===== src/rtl/serial_add_sub_pkg.sv =====
// serial_add_sub_pkg: shared FSM state type and operation constants
// for the bit-serial adder/subtractor.
package serial_add_sub_pkg;

    typedef enum logic [1:0] {
        IDLE,
        SHIFT,
        DONE
    } state_t;

    localparam logic ADD = 1'b1;
    localparam logic SUB = 1'b0;

endpackage


===== src/rtl/serial_add_sub_if.sv =====
// serial_add_sub_if: start/done bundle; master drives start, add_sub, A, B, Cin;
// slave returns busy, done, Result, Cout (+ ovf with SERIAL_ADD_SUB_OVF_EN).
interface serial_add_sub_if #(
    parameter int WIDTH = 4
);
    logic             start;
    logic             add_sub;
    logic [WIDTH-1:0] A;
    logic [WIDTH-1:0] B;
    logic             Cin;
    logic             busy;
    logic             done;
    logic [WIDTH-1:0] Result;
    logic             Cout;
`ifdef SERIAL_ADD_SUB_OVF_EN
    logic             ovf;
`endif

    modport master (
        output start, add_sub, A, B, Cin,
        input  busy, done, Result, Cout
`ifdef SERIAL_ADD_SUB_OVF_EN
        , input ovf
`endif
    );

    modport slave (
        input  start, add_sub, A, B, Cin,
        output busy, done, Result, Cout
`ifdef SERIAL_ADD_SUB_OVF_EN
        , output ovf
`endif
    );

endinterface


===== src/rtl/serial_add_sub_full_add_sub_bit.sv =====
// full_add_sub_bit: combinational 1-bit add/subtract cell.
// Ports: a, b, c (carry/borrow in), add_sub (1=add); s, c_out.
module full_add_sub_bit
    import serial_add_sub_pkg::*;
(
    input  logic a,
    input  logic b,
    input  logic c,
    input  logic add_sub,
    output logic s,
    output logic c_out
);

    assign s = a ^ b ^ c;

    // Add: majority carry. Subtract: borrow out of a - b - c.
    assign c_out = (add_sub == ADD)
                 ? ((a & b) | (a & c) | (b & c))
                 : ((~a & b) | (~a & c) | (b & c));

endmodule


===== src/rtl/serial_add_sub.sv =====
// serial_add_sub: LSB-first serial A+B+Cin / A-B-Cin over WIDTH cycles.
// Ports: clk, rst_n (sync, active-low), bus (slave); ovf via SERIAL_ADD_SUB_OVF_EN.
module serial_add_sub
    import serial_add_sub_pkg::*;
#(
    parameter int WIDTH = 4
) (
    input  logic clk,
    input  logic rst_n,
    serial_add_sub_if.slave bus
);

    localparam int CW = $clog2(WIDTH + 1);

    state_t           state_q;
    state_t           state_d;
    logic [CW-1:0]    cnt_q;
    logic [WIDTH-1:0] a_q;
    logic [WIDTH-1:0] b_q;
    logic [WIDTH-1:0] res_q;
    logic             op_q;
    logic             c_q;
    logic             cout_q;
    logic             s_bit;
    logic             c_next;
    logic             accept;
    logic             step;
    logic             last;
`ifdef SERIAL_ADD_SUB_OVF_EN
    logic             ovf_q;
`endif

    assign last = (cnt_q == CW'(WIDTH - 1));

    always_ff @(posedge clk) begin
        if (!rst_n) state_q <= IDLE;
        else        state_q <= state_d;
    end

    always_comb begin
        state_d = state_q;
        accept  = 1'b0;
        step    = 1'b0;
        unique case (state_q)
            IDLE: begin
                if (bus.start) begin
                    accept  = 1'b1;
                    state_d = SHIFT;
                end
            end
            SHIFT: begin
                step = 1'b1;
                if (last) state_d = DONE;
            end
            DONE: begin
                if (bus.start) begin
                    accept  = 1'b1;
                    state_d = SHIFT;
                end else begin
                    state_d = IDLE;
                end
            end
            default: state_d = IDLE;
        endcase
    end

    full_add_sub_bit u_cell (
        .a       (a_q[0]),
        .b       (b_q[0]),
        .c       (c_q),
        .add_sub (op_q),
        .s       (s_bit),
        .c_out   (c_next)
    );

    always_ff @(posedge clk) begin
        if (!rst_n) begin
            cnt_q  <= '0;
            a_q    <= '0;
            b_q    <= '0;
            res_q  <= '0;
            op_q   <= 1'b0;
            c_q    <= 1'b0;
            cout_q <= 1'b0;
`ifdef SERIAL_ADD_SUB_OVF_EN
            ovf_q  <= 1'b0;
`endif
        end else if (accept) begin
            a_q   <= bus.A;
            b_q   <= bus.B;
            op_q  <= bus.add_sub;
            c_q   <= bus.Cin;
            cnt_q <= '0;
        end else if (step) begin
            a_q   <= a_q >> 1;
            b_q   <= b_q >> 1;
            c_q   <= c_next;
            // Entering at the MSB end lands bit 0 at Result[0] after WIDTH steps.
            res_q <= {s_bit, res_q[WIDTH-1:1]};
            cnt_q <= cnt_q + CW'(1);
            if (last) begin
                cout_q <= c_next;
`ifdef SERIAL_ADD_SUB_OVF_EN
                // Carry (or borrow) into MSB differs from out of MSB.
                ovf_q  <= c_q ^ c_next;
`endif
            end
        end
    end

    assign bus.busy   = (state_q == SHIFT);
    assign bus.done   = (state_q == DONE);
    assign bus.Result = res_q;
    assign bus.Cout   = cout_q;
`ifdef SERIAL_ADD_SUB_OVF_EN
    assign bus.ovf    = ovf_q;
`endif

endmodule


===== src/flat_wrapper.sv =====
// flat-port wrapper written by rule: the top's interface ports become plain ports
module serial_add_sub_flat import serial_add_sub_pkg::*;
#(
    parameter int WIDTH = 4
)
  (clk, rst_n, bus_start, bus_add_sub, bus_A, bus_B, bus_Cin, bus_busy, bus_done, bus_Result, bus_Cout);
  serial_add_sub_if #(.WIDTH(WIDTH)) bus_i ();
  input  logic clk;
  input  logic rst_n;
  input wire logic [$bits(bus_i.start)-1:0] bus_start;
  input wire logic [$bits(bus_i.add_sub)-1:0] bus_add_sub;
  input wire logic [$bits(bus_i.A)-1:0] bus_A;
  input wire logic [$bits(bus_i.B)-1:0] bus_B;
  input wire logic [$bits(bus_i.Cin)-1:0] bus_Cin;
  output wire logic [$bits(bus_i.busy)-1:0] bus_busy;
  output wire logic [$bits(bus_i.done)-1:0] bus_done;
  output wire logic [$bits(bus_i.Result)-1:0] bus_Result;
  output wire logic [$bits(bus_i.Cout)-1:0] bus_Cout;
  assign bus_i.start = bus_start;
  assign bus_i.add_sub = bus_add_sub;
  assign bus_i.A = bus_A;
  assign bus_i.B = bus_B;
  assign bus_i.Cin = bus_Cin;
  assign bus_busy = bus_i.busy;
  assign bus_done = bus_i.done;
  assign bus_Result = bus_i.Result;
  assign bus_Cout = bus_i.Cout;
  serial_add_sub #(.WIDTH(WIDTH)) u_core (.clk(clk), .rst_n(rst_n), .bus(bus_i));
endmodule

===== config.mk =====
export PLATFORM = ihp-sg13g2
export DESIGN_NAME = serial_add_sub_flat
export DESIGN_NICKNAME = d
export VERILOG_FILES = /design/src/rtl/serial_add_sub_pkg.sv /design/src/rtl/serial_add_sub_if.sv /design/src/rtl/serial_add_sub_full_add_sub_bit.sv /design/src/rtl/serial_add_sub.sv /design/src/flat_wrapper.sv
export SDC_FILE = /design/constraint.sdc
export NUM_CORES = 1
export LEC_CHECK = 0
export ABC_AREA = 1
export BUFFER_PORTS_ARGS = -buffer_cell sg13g2_buf_2
export CAP_MARGIN = 15
export CORE_AREA = 30 30 93 96
export CTS_BUF_LIST = sg13g2_buf_16
export DETAILED_ROUTE_END_ITERATION = 10
export DIE_AREA = 0 0 123 126
export GPL_ROUTABILITY_DRIVEN = 1
export PLACE_DENSITY = 0.79
export SYNTH_ARGS = -nofsm -noshare
export SYNTH_HDL_FRONTEND = slang
export SYNTH_SLANG_ARGS = --single-unit

===== constraint.sdc =====
create_clock -name clk -period 1.1 [get_ports clk]
set_clock_uncertainty 0.2 [all_clocks]
set_input_delay 0.22 -clock clk [delete_from_list [all_inputs] [get_ports clk]]
set_output_delay 0.22 -clock clk [all_outputs]
set_load 0.01 [all_outputs]

===== ihp-sg13g2_excerpts/config.mk =====
# Some lines of ihp-sg13g2/config.mk
# A value set with ?= is a default, which the design's own settings replace.
export DONT_USE_CELLS += \
sg13g2_lgcp_1 \
sg13g2_sighold \
sg13g2_slgcp_1 \
sg13g2_dfrbp_2
export MIN_ROUTING_LAYER    ?= Metal2
export MAX_ROUTING_LAYER    ?= Metal5

===== ihp-sg13g2_excerpts/tech.lef =====
# Some lines of ihp-sg13g2/lef/sg13g2_tech.lef
LAYER Metal2
  TYPE ROUTING ;
  DIRECTION VERTICAL ;
  PITCH 0.48 ;
  WIDTH 0.20 ;
END Metal2
LAYER Metal3
  TYPE ROUTING ;
  DIRECTION HORIZONTAL ;
  PITCH 0.42 ;
  WIDTH 0.20 ;
END Metal3
LAYER Metal4
  TYPE ROUTING ;
  DIRECTION VERTICAL ;
  PITCH 0.48 ;
  WIDTH 0.20 ;
END Metal4
LAYER Metal5
  TYPE ROUTING ;
  DIRECTION HORIZONTAL ;
  PITCH 0.42 ;
  WIDTH 0.20 ;
END Metal5
# Some lines of ihp-sg13g2/lef/sg13g2_stdcell.lef
SITE CoreSite
  CLASS CORE ;
  SIZE 0.48 BY 3.78 ;
END CoreSite

===== ihp-sg13g2_excerpts/setRC.tcl =====
# Some lines of ihp-sg13g2/setRC.tcl
# Resistance in kohm and capacitance in pF, per um of wire. Final timing uses extracted values instead.
set_layer_rc -layer Metal2 -resistance 2.53519E-03 -capacitance 1.69121E-04
set_layer_rc -layer Metal3 -resistance 1.54329E-03 -capacitance 1.82832E-04
set_layer_rc -layer Metal4 -resistance 6.31424E-04 -capacitance 1.66454E-04
set_layer_rc -layer Metal5 -resistance 6.84051E-04 -capacitance 8.57431E-05
set_wire_rc -signal -resistance 2.07259E-03 -capacitance 1.73072E-04
set_wire_rc -clock -resistance 2.48603E-03 -capacitance 1.44812E-04

===== ihp-sg13g2_excerpts/cells.lib =====
/* An excerpt, not the whole library; the values are those that the flow read. It holds, for a
   selection of cell families, the type with the most instances after synthesis of run 1. Some cells
   of the worst setup path after layout of run 1 are included. Some of that path's arcs have their
   delay table, in full. Further tables are examples, with their first few index points only.
   Everything else is left out. */
/* ihp-sg13g2/lib/sg13g2_stdcell_typ_1p20V_25C.lib */
library (sg13g2_stdcell_typ_1p20V_25C) {
  delay_model : table_lookup;
  capacitive_load_unit (1,pf);
  leakage_power_unit : "1pW";
  time_unit : "1ns";
  voltage_unit : "1V";
  nom_temperature : 25;
  nom_voltage : 1.2;
  operating_conditions (sg13g2_stdcell_typ_1p20V_25C) {
    process : 1;
    temperature : 25;
    voltage : 1.2;
  }
  lu_table_template (TIMING_DELAY_7x7ds1) {
    variable_1 : input_net_transition;
    variable_2 : total_output_net_capacitance;
  }
  power_lut_template (passive_POWER_7x1ds1) {
    variable_1 : input_transition_time;
  }
  cell (sg13g2_a21oi_1) {
    area : 9.072;
    cell_leakage_power : 114.477;
    pin (Y) {
      direction : "output";
      function : "!((A1*A2)+B1)";
    }
    pin (A1) {
      direction : "input";
      capacitance : 0.00301392;
      rise_capacitance : 0.00298592;
      fall_capacitance : 0.00304192;
    }
    pin (A2) {
      direction : "input";
      capacitance : 0.00304949;
      rise_capacitance : 0.00309582;
      fall_capacitance : 0.00300316;
    }
    pin (B1) {
      direction : "input";
      capacitance : 0.00287829;
      rise_capacitance : 0.0029488;
      fall_capacitance : 0.00280779;
    }
  }
  cell (sg13g2_buf_8) {
    area : 23.5872;
    pin (X) {
      direction : "output";
      function : "A";
      timing () {
        related_pin : "A";
        timing_sense : positive_unate;
        timing_type : combinational;
        cell_rise (TIMING_DELAY_7x7ds1) {
          index_1 ("0.0186, 0.0966, 0.174, 0.3294, 0.6408, 1.263, 2.5074");
          index_2 ("0.001, 0.1872, 0.312, 0.5184, 0.864, 1.44, 2.4");
          values ( \
            "0.0558704, 0.128711, 0.172578, 0.244419, 0.365035, 0.565099, 0.898737", \
            "0.0936785, 0.167695, 0.211413, 0.283443, 0.403843, 0.604508, 0.938082", \
            "0.118276, 0.194256, 0.23788, 0.309986, 0.430223, 0.630608, 0.964049", \
            "0.153844, 0.234287, 0.277558, 0.348997, 0.468887, 0.668695, 1.00243", \
            "0.202884, 0.292883, 0.335451, 0.406911, 0.526009, 0.725633, 1.05896", \
            "0.269509, 0.377137, 0.419155, 0.489546, 0.608051, 0.806617, 1.13888", \
            "0.359444, 0.487487, 0.536873, 0.606497, 0.725066, 0.923544, 1.25452" \
          );
        }
      }
    }
    pin (A) {
      direction : "input";
      capacitance : 0.00856578;
      rise_capacitance : 0.00870885;
      fall_capacitance : 0.00842272;
    }
  }
  cell (sg13g2_dfrbpq_1) {
    area : 48.9888;
    cell_leakage_power : 510.516;
    pin (Q) {
      direction : "output";
      function : "IQ";
    }
    pin (CLK) {
      direction : "input";
      capacitance : 0.00276968;
      rise_capacitance : 0.00296935;
      fall_capacitance : 0.00253673;
      internal_power () {
        rise_power (passive_POWER_7x1ds1) {
          index_1 ("0.0186, 0.0966, 0.174");
          values ( \
            "0.0110468, 0.0106605, 0.0106869" \
          );
        }
      }
    }
    pin (D) {
      direction : "input";
      capacitance : 0.00141962;
      rise_capacitance : 0.00140953;
      fall_capacitance : 0.00142972;
    }
    pin (RESET_B) {
      direction : "input";
      capacitance : 0.00508666;
      rise_capacitance : 0.00509659;
      fall_capacitance : 0.00507838;
    }
    ff (IQ,IQN) {
      clear : "RESET_B'";
      clocked_on : "CLK";
      next_state : "D";
    }
  }
  cell (sg13g2_inv_4) {
    area : 10.8864;
    pin (Y) {
      direction : "output";
      function : "!(A)";
      timing () {
        related_pin : "A";
        timing_sense : negative_unate;
        timing_type : combinational;
        cell_fall (TIMING_DELAY_7x7ds1) {
          index_1 ("0.0186, 0.0966, 0.174, 0.3294, 0.6408, 1.263, 2.5074");
          index_2 ("0.001, 0.0936, 0.156, 0.2592, 0.432, 0.72, 1.2");
          values ( \
            "0.0162646, 0.0721143, 0.106943, 0.164463, 0.260761, 0.421334, 0.688736", \
            "0.0319803, 0.117677, 0.155566, 0.214491, 0.310953, 0.471342, 0.73874", \
            "0.0399339, 0.151627, 0.196367, 0.260684, 0.359729, 0.520436, 0.787565", \
            "0.0498548, 0.202455, 0.260076, 0.338028, 0.4494, 0.616963, 0.884761", \
            "0.0632911, 0.277363, 0.355427, 0.458509, 0.59727, 0.791468, 1.07765", \
            "0.0809626, 0.381209, 0.492814, 0.63427, 0.822692, 1.06998, 1.41155", \
            "0.10351, 0.516585, 0.67809, 0.883321, 1.14304, 1.48649, 1.93155" \
          );
        }
      }
    }
    pin (A) {
      direction : "input";
      capacitance : 0.0112211;
      rise_capacitance : 0.0114223;
      fall_capacitance : 0.0110198;
    }
  }
  cell (sg13g2_nand2_1) {
    area : 7.2576;
    cell_leakage_power : 81.2456;
    pin (Y) {
      direction : "output";
      function : "!(A*B)";
    }
    pin (A) {
      direction : "input";
      capacitance : 0.00288593;
      rise_capacitance : 0.00292764;
      fall_capacitance : 0.00284422;
    }
    pin (B) {
      direction : "input";
      capacitance : 0.00297812;
      rise_capacitance : 0.00309603;
      fall_capacitance : 0.0028602;
    }
  }
  cell (sg13g2_nor2_2) {
    area : 10.8864;
    pin (Y) {
      direction : "output";
      function : "!(A+B)";
      timing () {
        related_pin : "B";
        timing_sense : negative_unate;
        timing_type : combinational;
        cell_rise (TIMING_DELAY_7x7ds1) {
          index_1 ("0.0186, 0.0966, 0.174, 0.3294, 0.6408, 1.263, 2.5074");
          index_2 ("0.001, 0.0234, 0.039, 0.0648, 0.108, 0.18, 0.3");
          values ( \
            "0.0310609, 0.0993172, 0.144975, 0.219761, 0.344584, 0.552478, 0.899323", \
            "0.0515849, 0.133242, 0.179925, 0.255235, 0.380412, 0.588677, 0.935714", \
            "0.062146, 0.161613, 0.212425, 0.289809, 0.415365, 0.623506, 0.970105", \
            "0.0767924, 0.204997, 0.266687, 0.354271, 0.486423, 0.696637, 1.04305", \
            "0.0960221, 0.26652, 0.346924, 0.456857, 0.612191, 0.839146, 1.19266", \
            "0.121341, 0.34647, 0.454533, 0.599503, 0.797765, 1.07213, 1.46405", \
            "0.153764, 0.45101, 0.594452, 0.790402, 1.05603, 1.41106, 1.90204" \
          );
        }
      }
    }
    pin (A) {
      direction : "input";
      capacitance : 0.00580332;
      rise_capacitance : 0.0057576;
      fall_capacitance : 0.00584904;
    }
    pin (B) {
      direction : "input";
      capacitance : 0.00560432;
      rise_capacitance : 0.00575112;
      fall_capacitance : 0.00545751;
    }
  }
  cell (sg13g2_o21ai_1) {
    area : 9.072;
    cell_leakage_power : 126.64;
    pin (Y) {
      direction : "output";
      function : "!((A1+A2)*B1)";
    }
    pin (A1) {
      direction : "input";
      capacitance : 0.00337155;
      rise_capacitance : 0.00346418;
      fall_capacitance : 0.00327892;
    }
    pin (A2) {
      direction : "input";
      capacitance : 0.0033406;
      rise_capacitance : 0.00352754;
      fall_capacitance : 0.00315366;
    }
    pin (B1) {
      direction : "input";
      capacitance : 0.00320963;
      rise_capacitance : 0.00329962;
      fall_capacitance : 0.00311964;
    }
  }
}

### Use of the excerpt's cells after synthesis of run 1

Cells by type:

| cell | count | area of all instances (sq um) |
|---|---|---|
| dfrbpq_1 | 20 | 979.8 |
| nand2_1 | 12 | 87.1 |
| a21oi_1 | 11 | 99.8 |
| o21ai_1 | 11 | 99.8 |
| inv_4 | 2 | 21.8 |
| nor2_2 | 2 | 21.8 |
| other types (19) | 43 | 389.9 |
| all cells | 101 | 1,699.9 |

### Worst setup path after layout of run 1, arc by arc

Loads are pin plus wire capacitance. Wire resistance can move a delay away from a plain table lookup.

| start of the path | value |
|---|---|
| kind | flip-flop to output port |
| clock arrival at the launching flip-flop | 0.1321 ns |

Arc by arc:

| cell | pins | edges | input wire delay (ns) | slew at the input (ns) | load capacitance (pF) | cell delay (ns) |
|---|---|---|---|---|---|---|
| dfrbpq_2 | CLK -> Q | rise -> rise | 0.0000 | 0.0198 | 0.0158 | 0.1912 |
| inv_4 | A -> Y | rise -> fall | 0.0001 | 0.0450 | 0.0134 | 0.0303 |
| nor2_2 | B -> Y | fall -> rise | 0.0001 | 0.0202 | 0.0185 | 0.0850 |
| buf_8 | A -> X | rise -> rise | 0.0001 | 0.0921 | 0.0352 | 0.1049 |
| buf_2 | A -> X | rise -> rise | 0.0003 | 0.0330 | 0.0139 | 0.0827 |

| at the end point | value |
|---|---|
| data arrival time | 0.6272 ns |
| required time | 0.6800 ns |
| setup slack | 0.0528 ns |

==> flow_summary_export.csv, run 1 <==
group,metric,value,unit
status,status,"completed",
grt,grt_max_degree,9,
clocking,cts_buffer_depth,2,
timing,rsz0062_at_grt,"false",
route,detail_route.wl_per_cell,21.2,um
pwr,power.density,914,nW/um^2
min_path,min_to,"u_core.a_q[1]",
grt,grtUsageTotal,0.0296,
timing,timing.slew.headroom,0.942,
die,coreArea,4010,um^2
grt,antenna_found_initial,0,
timing,hold_viol,0,
timing,period_needed,1050,ps
synthesis,synth_seq_cells,20,
clocking,clock_latency,130,ps
timing,period_share,0.952,
timing,fin_tns_setup,0,ps
cells_and_area,antenna_cells,0,
min_path,hold_start,"bus_A[1]",
placed_design,dp.cells,144,
route,drt_iter0_drc,29,
worst_setup_path,ff2ff_setup_slack,60,ps
cells_and_area,multiInputGateArea,606,um^2
worst_setup_path,slowest_delay,190,ps
route,ant_nets,0,
grt,grt_pass1_wl,4900,um
cells_and_area,area_growth,36.3,%
timing,setup_viol_count_final,0,
synthesis,synthCells,101,
route,wl,3190,um
clocking,cts.sinks,20,
worst_setup_path,r2r_cells,6,
die,ioPinCount,20,
route,first_pass_iters,4,
synthesis,ys_top_cells_by_count,"dfrbpq_1, nand2_1, a21oi_1, o21ai_1, inv_1",
timing,worst_pin_slew,145,ps
clocking,root_buffer,"buf_16",
min_path,hold_path_depth,3,
min_path,hold_path.class,"input pin to flop",
clocking,htreeDepth,2,
synthesis,yosysTopAreaCell,"dfrbpq_1",
flow_run,drv_cap,0,
placed_design,dp_hpwl,2550,um
route,vias,760,
synthesis,yosys_warnings,1,
synthesis,netlist_area,1700,um^2
worst_setup_path,path_cells,"inv_4 -> nor2_2 -> buf_8 -> buf_2",
timing,fmax,955,MHz
cells_and_area,drive_gt1_frac,0.247,
die,taps,0,
synthesis,ys_top_cells_by_area,"dfrbpq_1, a21oi_1, o21ai_1",
cells_and_area,ff_latch_area,982,um^2
route,vias_per_cell,5.07,
grt,grt-ovfl-total,0,
worst_setup_path,cp.required,680,ps
timing,final_max_slew_viol_count,0,
worst_setup_path,timing.rr.start,"u_core.state_q[0]",
worst_setup_path,r2r_end,"u_core.b_q[1]",
die,start_util,0.424,
die,die_area,15500,um^2
timing,drv_fanout,0,
synthesis,postSynthAreaPerCell,16.8,um^2
cells_and_area,nets,165,
grt,grt_pass1_vias,793,
synthesis,ys.flop_type,"dfrbpq_1",
worst_setup_path,start_kind,"flop",
worst_setup_path,critical_path.endpoint_type,"primary output",
pwr,irDropWorstVdd,5.29,mV
worst_setup_path,crit_type,"flop to primary output",
worst_setup_path,crit_slowest_cell,"dfrbpq_2",
cells_and_area,final_cells,150,
synthesis,synth_top_cell_area_share,0.576,
route,remaining_drc_errors,0,
die,rows,17,
placed_design,gp_congestion,0.523,
pwr,leakage,120,nW
cells_and_area,fillers,227,
worst_setup_path,arrival,630,ps
worst_setup_path,critPathMaxFanout,8,
synthesis,post-synth-top-count-cell,"dfrbpq_1",
die,dieWidth,123,um
clocking,path_clk_slew,20,ps
clocking,cts_tree,"built",
synthesis,yosysSeqAreaShare,0.576,
die,die_h,126,um
synthesis,ys_types,25,
clocking,cts_made_buffers,5,
placed_design,portBuffers,19,
-- worst max-delay path by stage --
stage                                  from       endpoint  slack [ps]  cells past startpoint
after global routing      u_core.state_q[0]  u_core.a_q[2]         0.9                      8
after floorplan           u_core.state_q[0]  u_core.a_q[1]         120                      7
after CTS                 u_core.state_q[0]       bus_busy          10                      4
final                     u_core.state_q[0]       bus_busy          50                      4
after global placement            bus_start  u_core.a_q[2]          60                      6
after detailed placement          bus_start  u_core.a_q[2]          30                      6
-- layout by cell type (no fill, tap or decap), drive strengths merged, types with 2 or more instances in the layout --
master   n
nand2   13
nor2     9
a22oi    4
buf     32
inv     12
a21oi   11
o21ai   11
nand2b   4
dfrbpq  20
nor2b    3
tiehi   20
nor3     3
nand3    2
a221oi   2
-- metal layers --
metal | routed length [um] | global-route usage
Metal3 | 1520 | 0.0520
Metal4 | 8 | 0
Metal5 | 0 | 0
Metal2 | 1660 | 0.0681
-- metrics by stage --
step	utilization	power, mW	area, um^2	worst slack (ps)	hold WS (ps)
3_3_place_gp	0.515	1.22	2060	56.5	87.2
3_5_place_dp	0.515	1.23	2060	29.4	89.5
2_1_floorplan	-	1.17	1840	116	72.4
5_1_grt	0.578	2.18	2320	0.906	76.3
6_report	0.578	2.12	2320	52.8	71.2
4_1_cts	0.577	2.13	2320	13.5	67.5
-- worst max-delay path: cells and delay by family, from the launching register on --
kind	cells	cell delay [ps]
DFF	1	190
and+or+nand+nor	1	90
buffers and inverters	3	210
-- sequential cells by signal (all words and copies together), names as in the netlist --
register / cells
u_core.a_q: 4
u_core.state_q: 2
u_core.cnt_q: 3
u_core.b_q: 4
u_core.bus.Result: 4
u_core.bus.Cout: 1
u_core.op_q: 1
u_core.c_q: 1
-- cell families (layout without fill, tap and decap cells) --
family | after synthesis | in the layout | synth area share
xor+xnor | 2 | 2 | 0.0171
simple gates | 36 | 36 | 0.179
buf+inv | 14 | 44 | 0.0630
compound gates | 28 | 28 | 0.160
flops | 20 | 20 | 0.576
other cells | 1 | 20 | 0.00427
-- timing repair --
item / 4_1_cts / 5_1_grt
pin swaps: 1 / 1
gates resized for setup: 0 / 1
setup buffers: 1 / 0
setup endpoints to repair: 1 / 8
hold buffers: 0 / 0
-- layout make-up --
class / instances / area share
repair buffers: 27 / 0.115
tie cells: 20 / 0.0626
multi-input cells: 66 / 0.262
inverters: 12 / 0.0392
clock buffers: 5 / 0.0979
flip-flops and latches: 20 / 0.424
-- power breakdown --
group | internal [mW] | total (mW) | switching (mW)
logic | 0.0740 | 0.164 | 0.0904
clock network | 0.660 | 0.887 | 0.226
registers | 1.05 | 1.07 | 0.0188
total | 1.78 | 2.12 | 0.336
Power figures use the tool's default switching activity.
==> run 2, diff against run 1 <==
--- a/config.mk
+++ b/config.mk
@@ -14,6 +14,7 @@
 export DIE_AREA = 0 0 123 126
 export GPL_ROUTABILITY_DRIVEN = 1
 export PLACE_DENSITY = 0.79
+export SETUP_SLACK_MARGIN = 0.1
 export SYNTH_ARGS = -nofsm -noshare
 export SYNTH_HDL_FRONTEND = slang
 export SYNTH_SLANG_ARGS = --single-unit
==> constraint.sdc (replaced) <==
create_clock -name clk -period 1.4 [get_ports clk]
set_clock_uncertainty 0.2 [all_clocks]
set_input_delay 0.28 -clock clk [delete_from_list [all_inputs] [get_ports clk]]
set_output_delay 0.28 -clock clk [all_outputs]
set_load 0.01 [all_outputs]
==> run 2 against run 1 <==
Cell count decreased by 1.3%. Critical path depth is 1 lower. Critical path type unchanged. Die area did not move. Highest routed layer is now Metal3.
==> flow_summary_export.csv, run 2 (same netlist as run 1, synthesis figures left out) <==
group,metric,value,unit
clocking,cts_setup_buffers,0,
die,rows,17,
placed_design,dp_hpwl,2560,um
pwr,p_sw,0.261,mW
clocking,cts_made_buffers,5,
grt,grtUsageTotal,0.0298,
clocking,htreeDepth,2,
timing,whs,92.2,ps
grt,grt_pass1_vias,825,
pwr,leakage,123,nW
clocking,cts.sinks,20,
cells_and_area,antenna_cells,0,
timing,period_needed,1130,ps
pwr,clockPowerShare,0.421,
cells_and_area,final_cell_mix,"dfrbpq_1, tiehi, buf_2",
cells_and_area,final_area,2260,um^2
pwr,combPwrFrac,0.072,
timing,setup_viol_count_final,0,
pwr,seqPwrFrac,0.507,
worst_setup_path,arrival,650,ps
route,first_pass_iters,4,
flow_run,drv_cap,0,
clocking,cts_buffer_depth,2,
timing,drv_fanout,0,
clocking,root_buffer,"buf_16",
pwr,p_int,1.39,mW
timing,fin_tns_setup,0,ps
route,vias_per_cell,5.13,
die,die_area,15500,um^2
grt,grt_pass1_wl,5050,um
worst_setup_path,crit_type,"flop to primary output",
route,remaining_drc_errors,0,
clocking,path_clk_slew,20,ps
die,dieWidth,123,um
worst_setup_path,start_kind,"flop",
timing,rsz0062_at_grt,"false",
route,ant_nets,0,
grt,antenna_found_initial,0,
timing,fmax,888,MHz
timing,timing.slew.headroom,0.935,
clocking,cts_tree,"built",
worst_setup_path,cp.required,920,ps
worst_setup_path,critPathMaxFanout,7,
route,wl,3110,um
grt,grt-ovfl-total,0,
pwr,sw_frac_of_total,0.158,
die,coreArea,4010,um^2
route,drt_iter0_drc,38,
placed_design,post_dp_cell_area,2040,um^2
worst_setup_path,critical_path.endpoint_type,"primary output",
cells_and_area,area_growth,33.2,%
timing,final_max_slew_viol_count,0,
clocking,clock_latency,130,ps
die,ioPinCount,20,
die,taps,0,
cells_and_area,nets,163,
placed_design,portBuffers,19,
cells_and_area,drive_gt1_frac,0.216,
pwr,power.density,729,nW/um^2
clocking,ctsResizeCount,0,
die,die_h,126,um
min_path,hold_path.class,"flop to flop",
timing,worst_pin_slew,164,ps
placed_design,gp_congestion,0.516,
grt,grt_max_degree,9,
route,detail_route.wl_per_cell,21.0,um
clocking,cts_hold_buffers,0,
die,start_util,0.424,
status,status,"completed",
pwr,irDropWorstVdd,2.63,mV
timing,period_share,0.804,
timing,hold_viol,0,
route,vias,759,
run 2: cell count changes in the layout (fill, tap and decap cells not counted), sizes merged:
cell  before  now
buf       32   30
run 2: layout make-up:
class	instances	area, um^2
Sequential cell	20	980
Tie cell	20	145
Fill cell	222	1750
Clock buffer	5	227
Timing Repair Buffer	25	216
Multi-Input combinational cell	66	606
Inverter	12	90.7
run 2: metrics by stage:
stage	power (mW)	cells	worst slack, ps	utilization
final	1.65	148	274	0.565
after global routing	1.70	148	195	0.565
after CTS	1.66	148	265	0.565
after detailed placement	0.961	143	222	0.508
after global placement	0.956	143	249	0.508
after floorplan	0.916	120	365	-
run 2: routing by layer:
layer   vias up  part of all wire  wire, um  global-route usage
Metal2      332              0.51      1580              0.0675
Metal3        0              0.49      1530              0.0534
Metal5        -                 0         0                   0
Metal1      427                 -         -                   -
Metal4        0                 0         0                   0
run 2: critical path, stage by stage, from the launching register on:
cell	delay, ps
dfrbpq_1	200
inv_4	40
nor2_2	140
buf_2	140
run 2: final timing paths:
kind | from | to | slack, ps | cells past startpoint
worst max-delay path | u_core.state_q[0] | bus_busy | 270 | 3
worst min-delay path | u_core.cnt_q[2] | u_core.cnt_q[2] | 90 | 2
worst min register to register | u_core.cnt_q[2] | u_core.cnt_q[2] | 90 | 2
worst max register to register | u_core.state_q[0] | u_core.b_q[2] | 280 | 5
run 2: power by group through the flow:
stage / logic (mW) / registers, mW / clock network [mW]
finish: 0.119 / 0.837 / 0.695
global placement: 0.115 / 0.841 / 0
CTS: 0.119 / 0.837 / 0.704
global route: 0.135 / 0.840 / 0.726
detailed placement: 0.119 / 0.842 / 0
floorplan: 0.0758 / 0.840 / 0
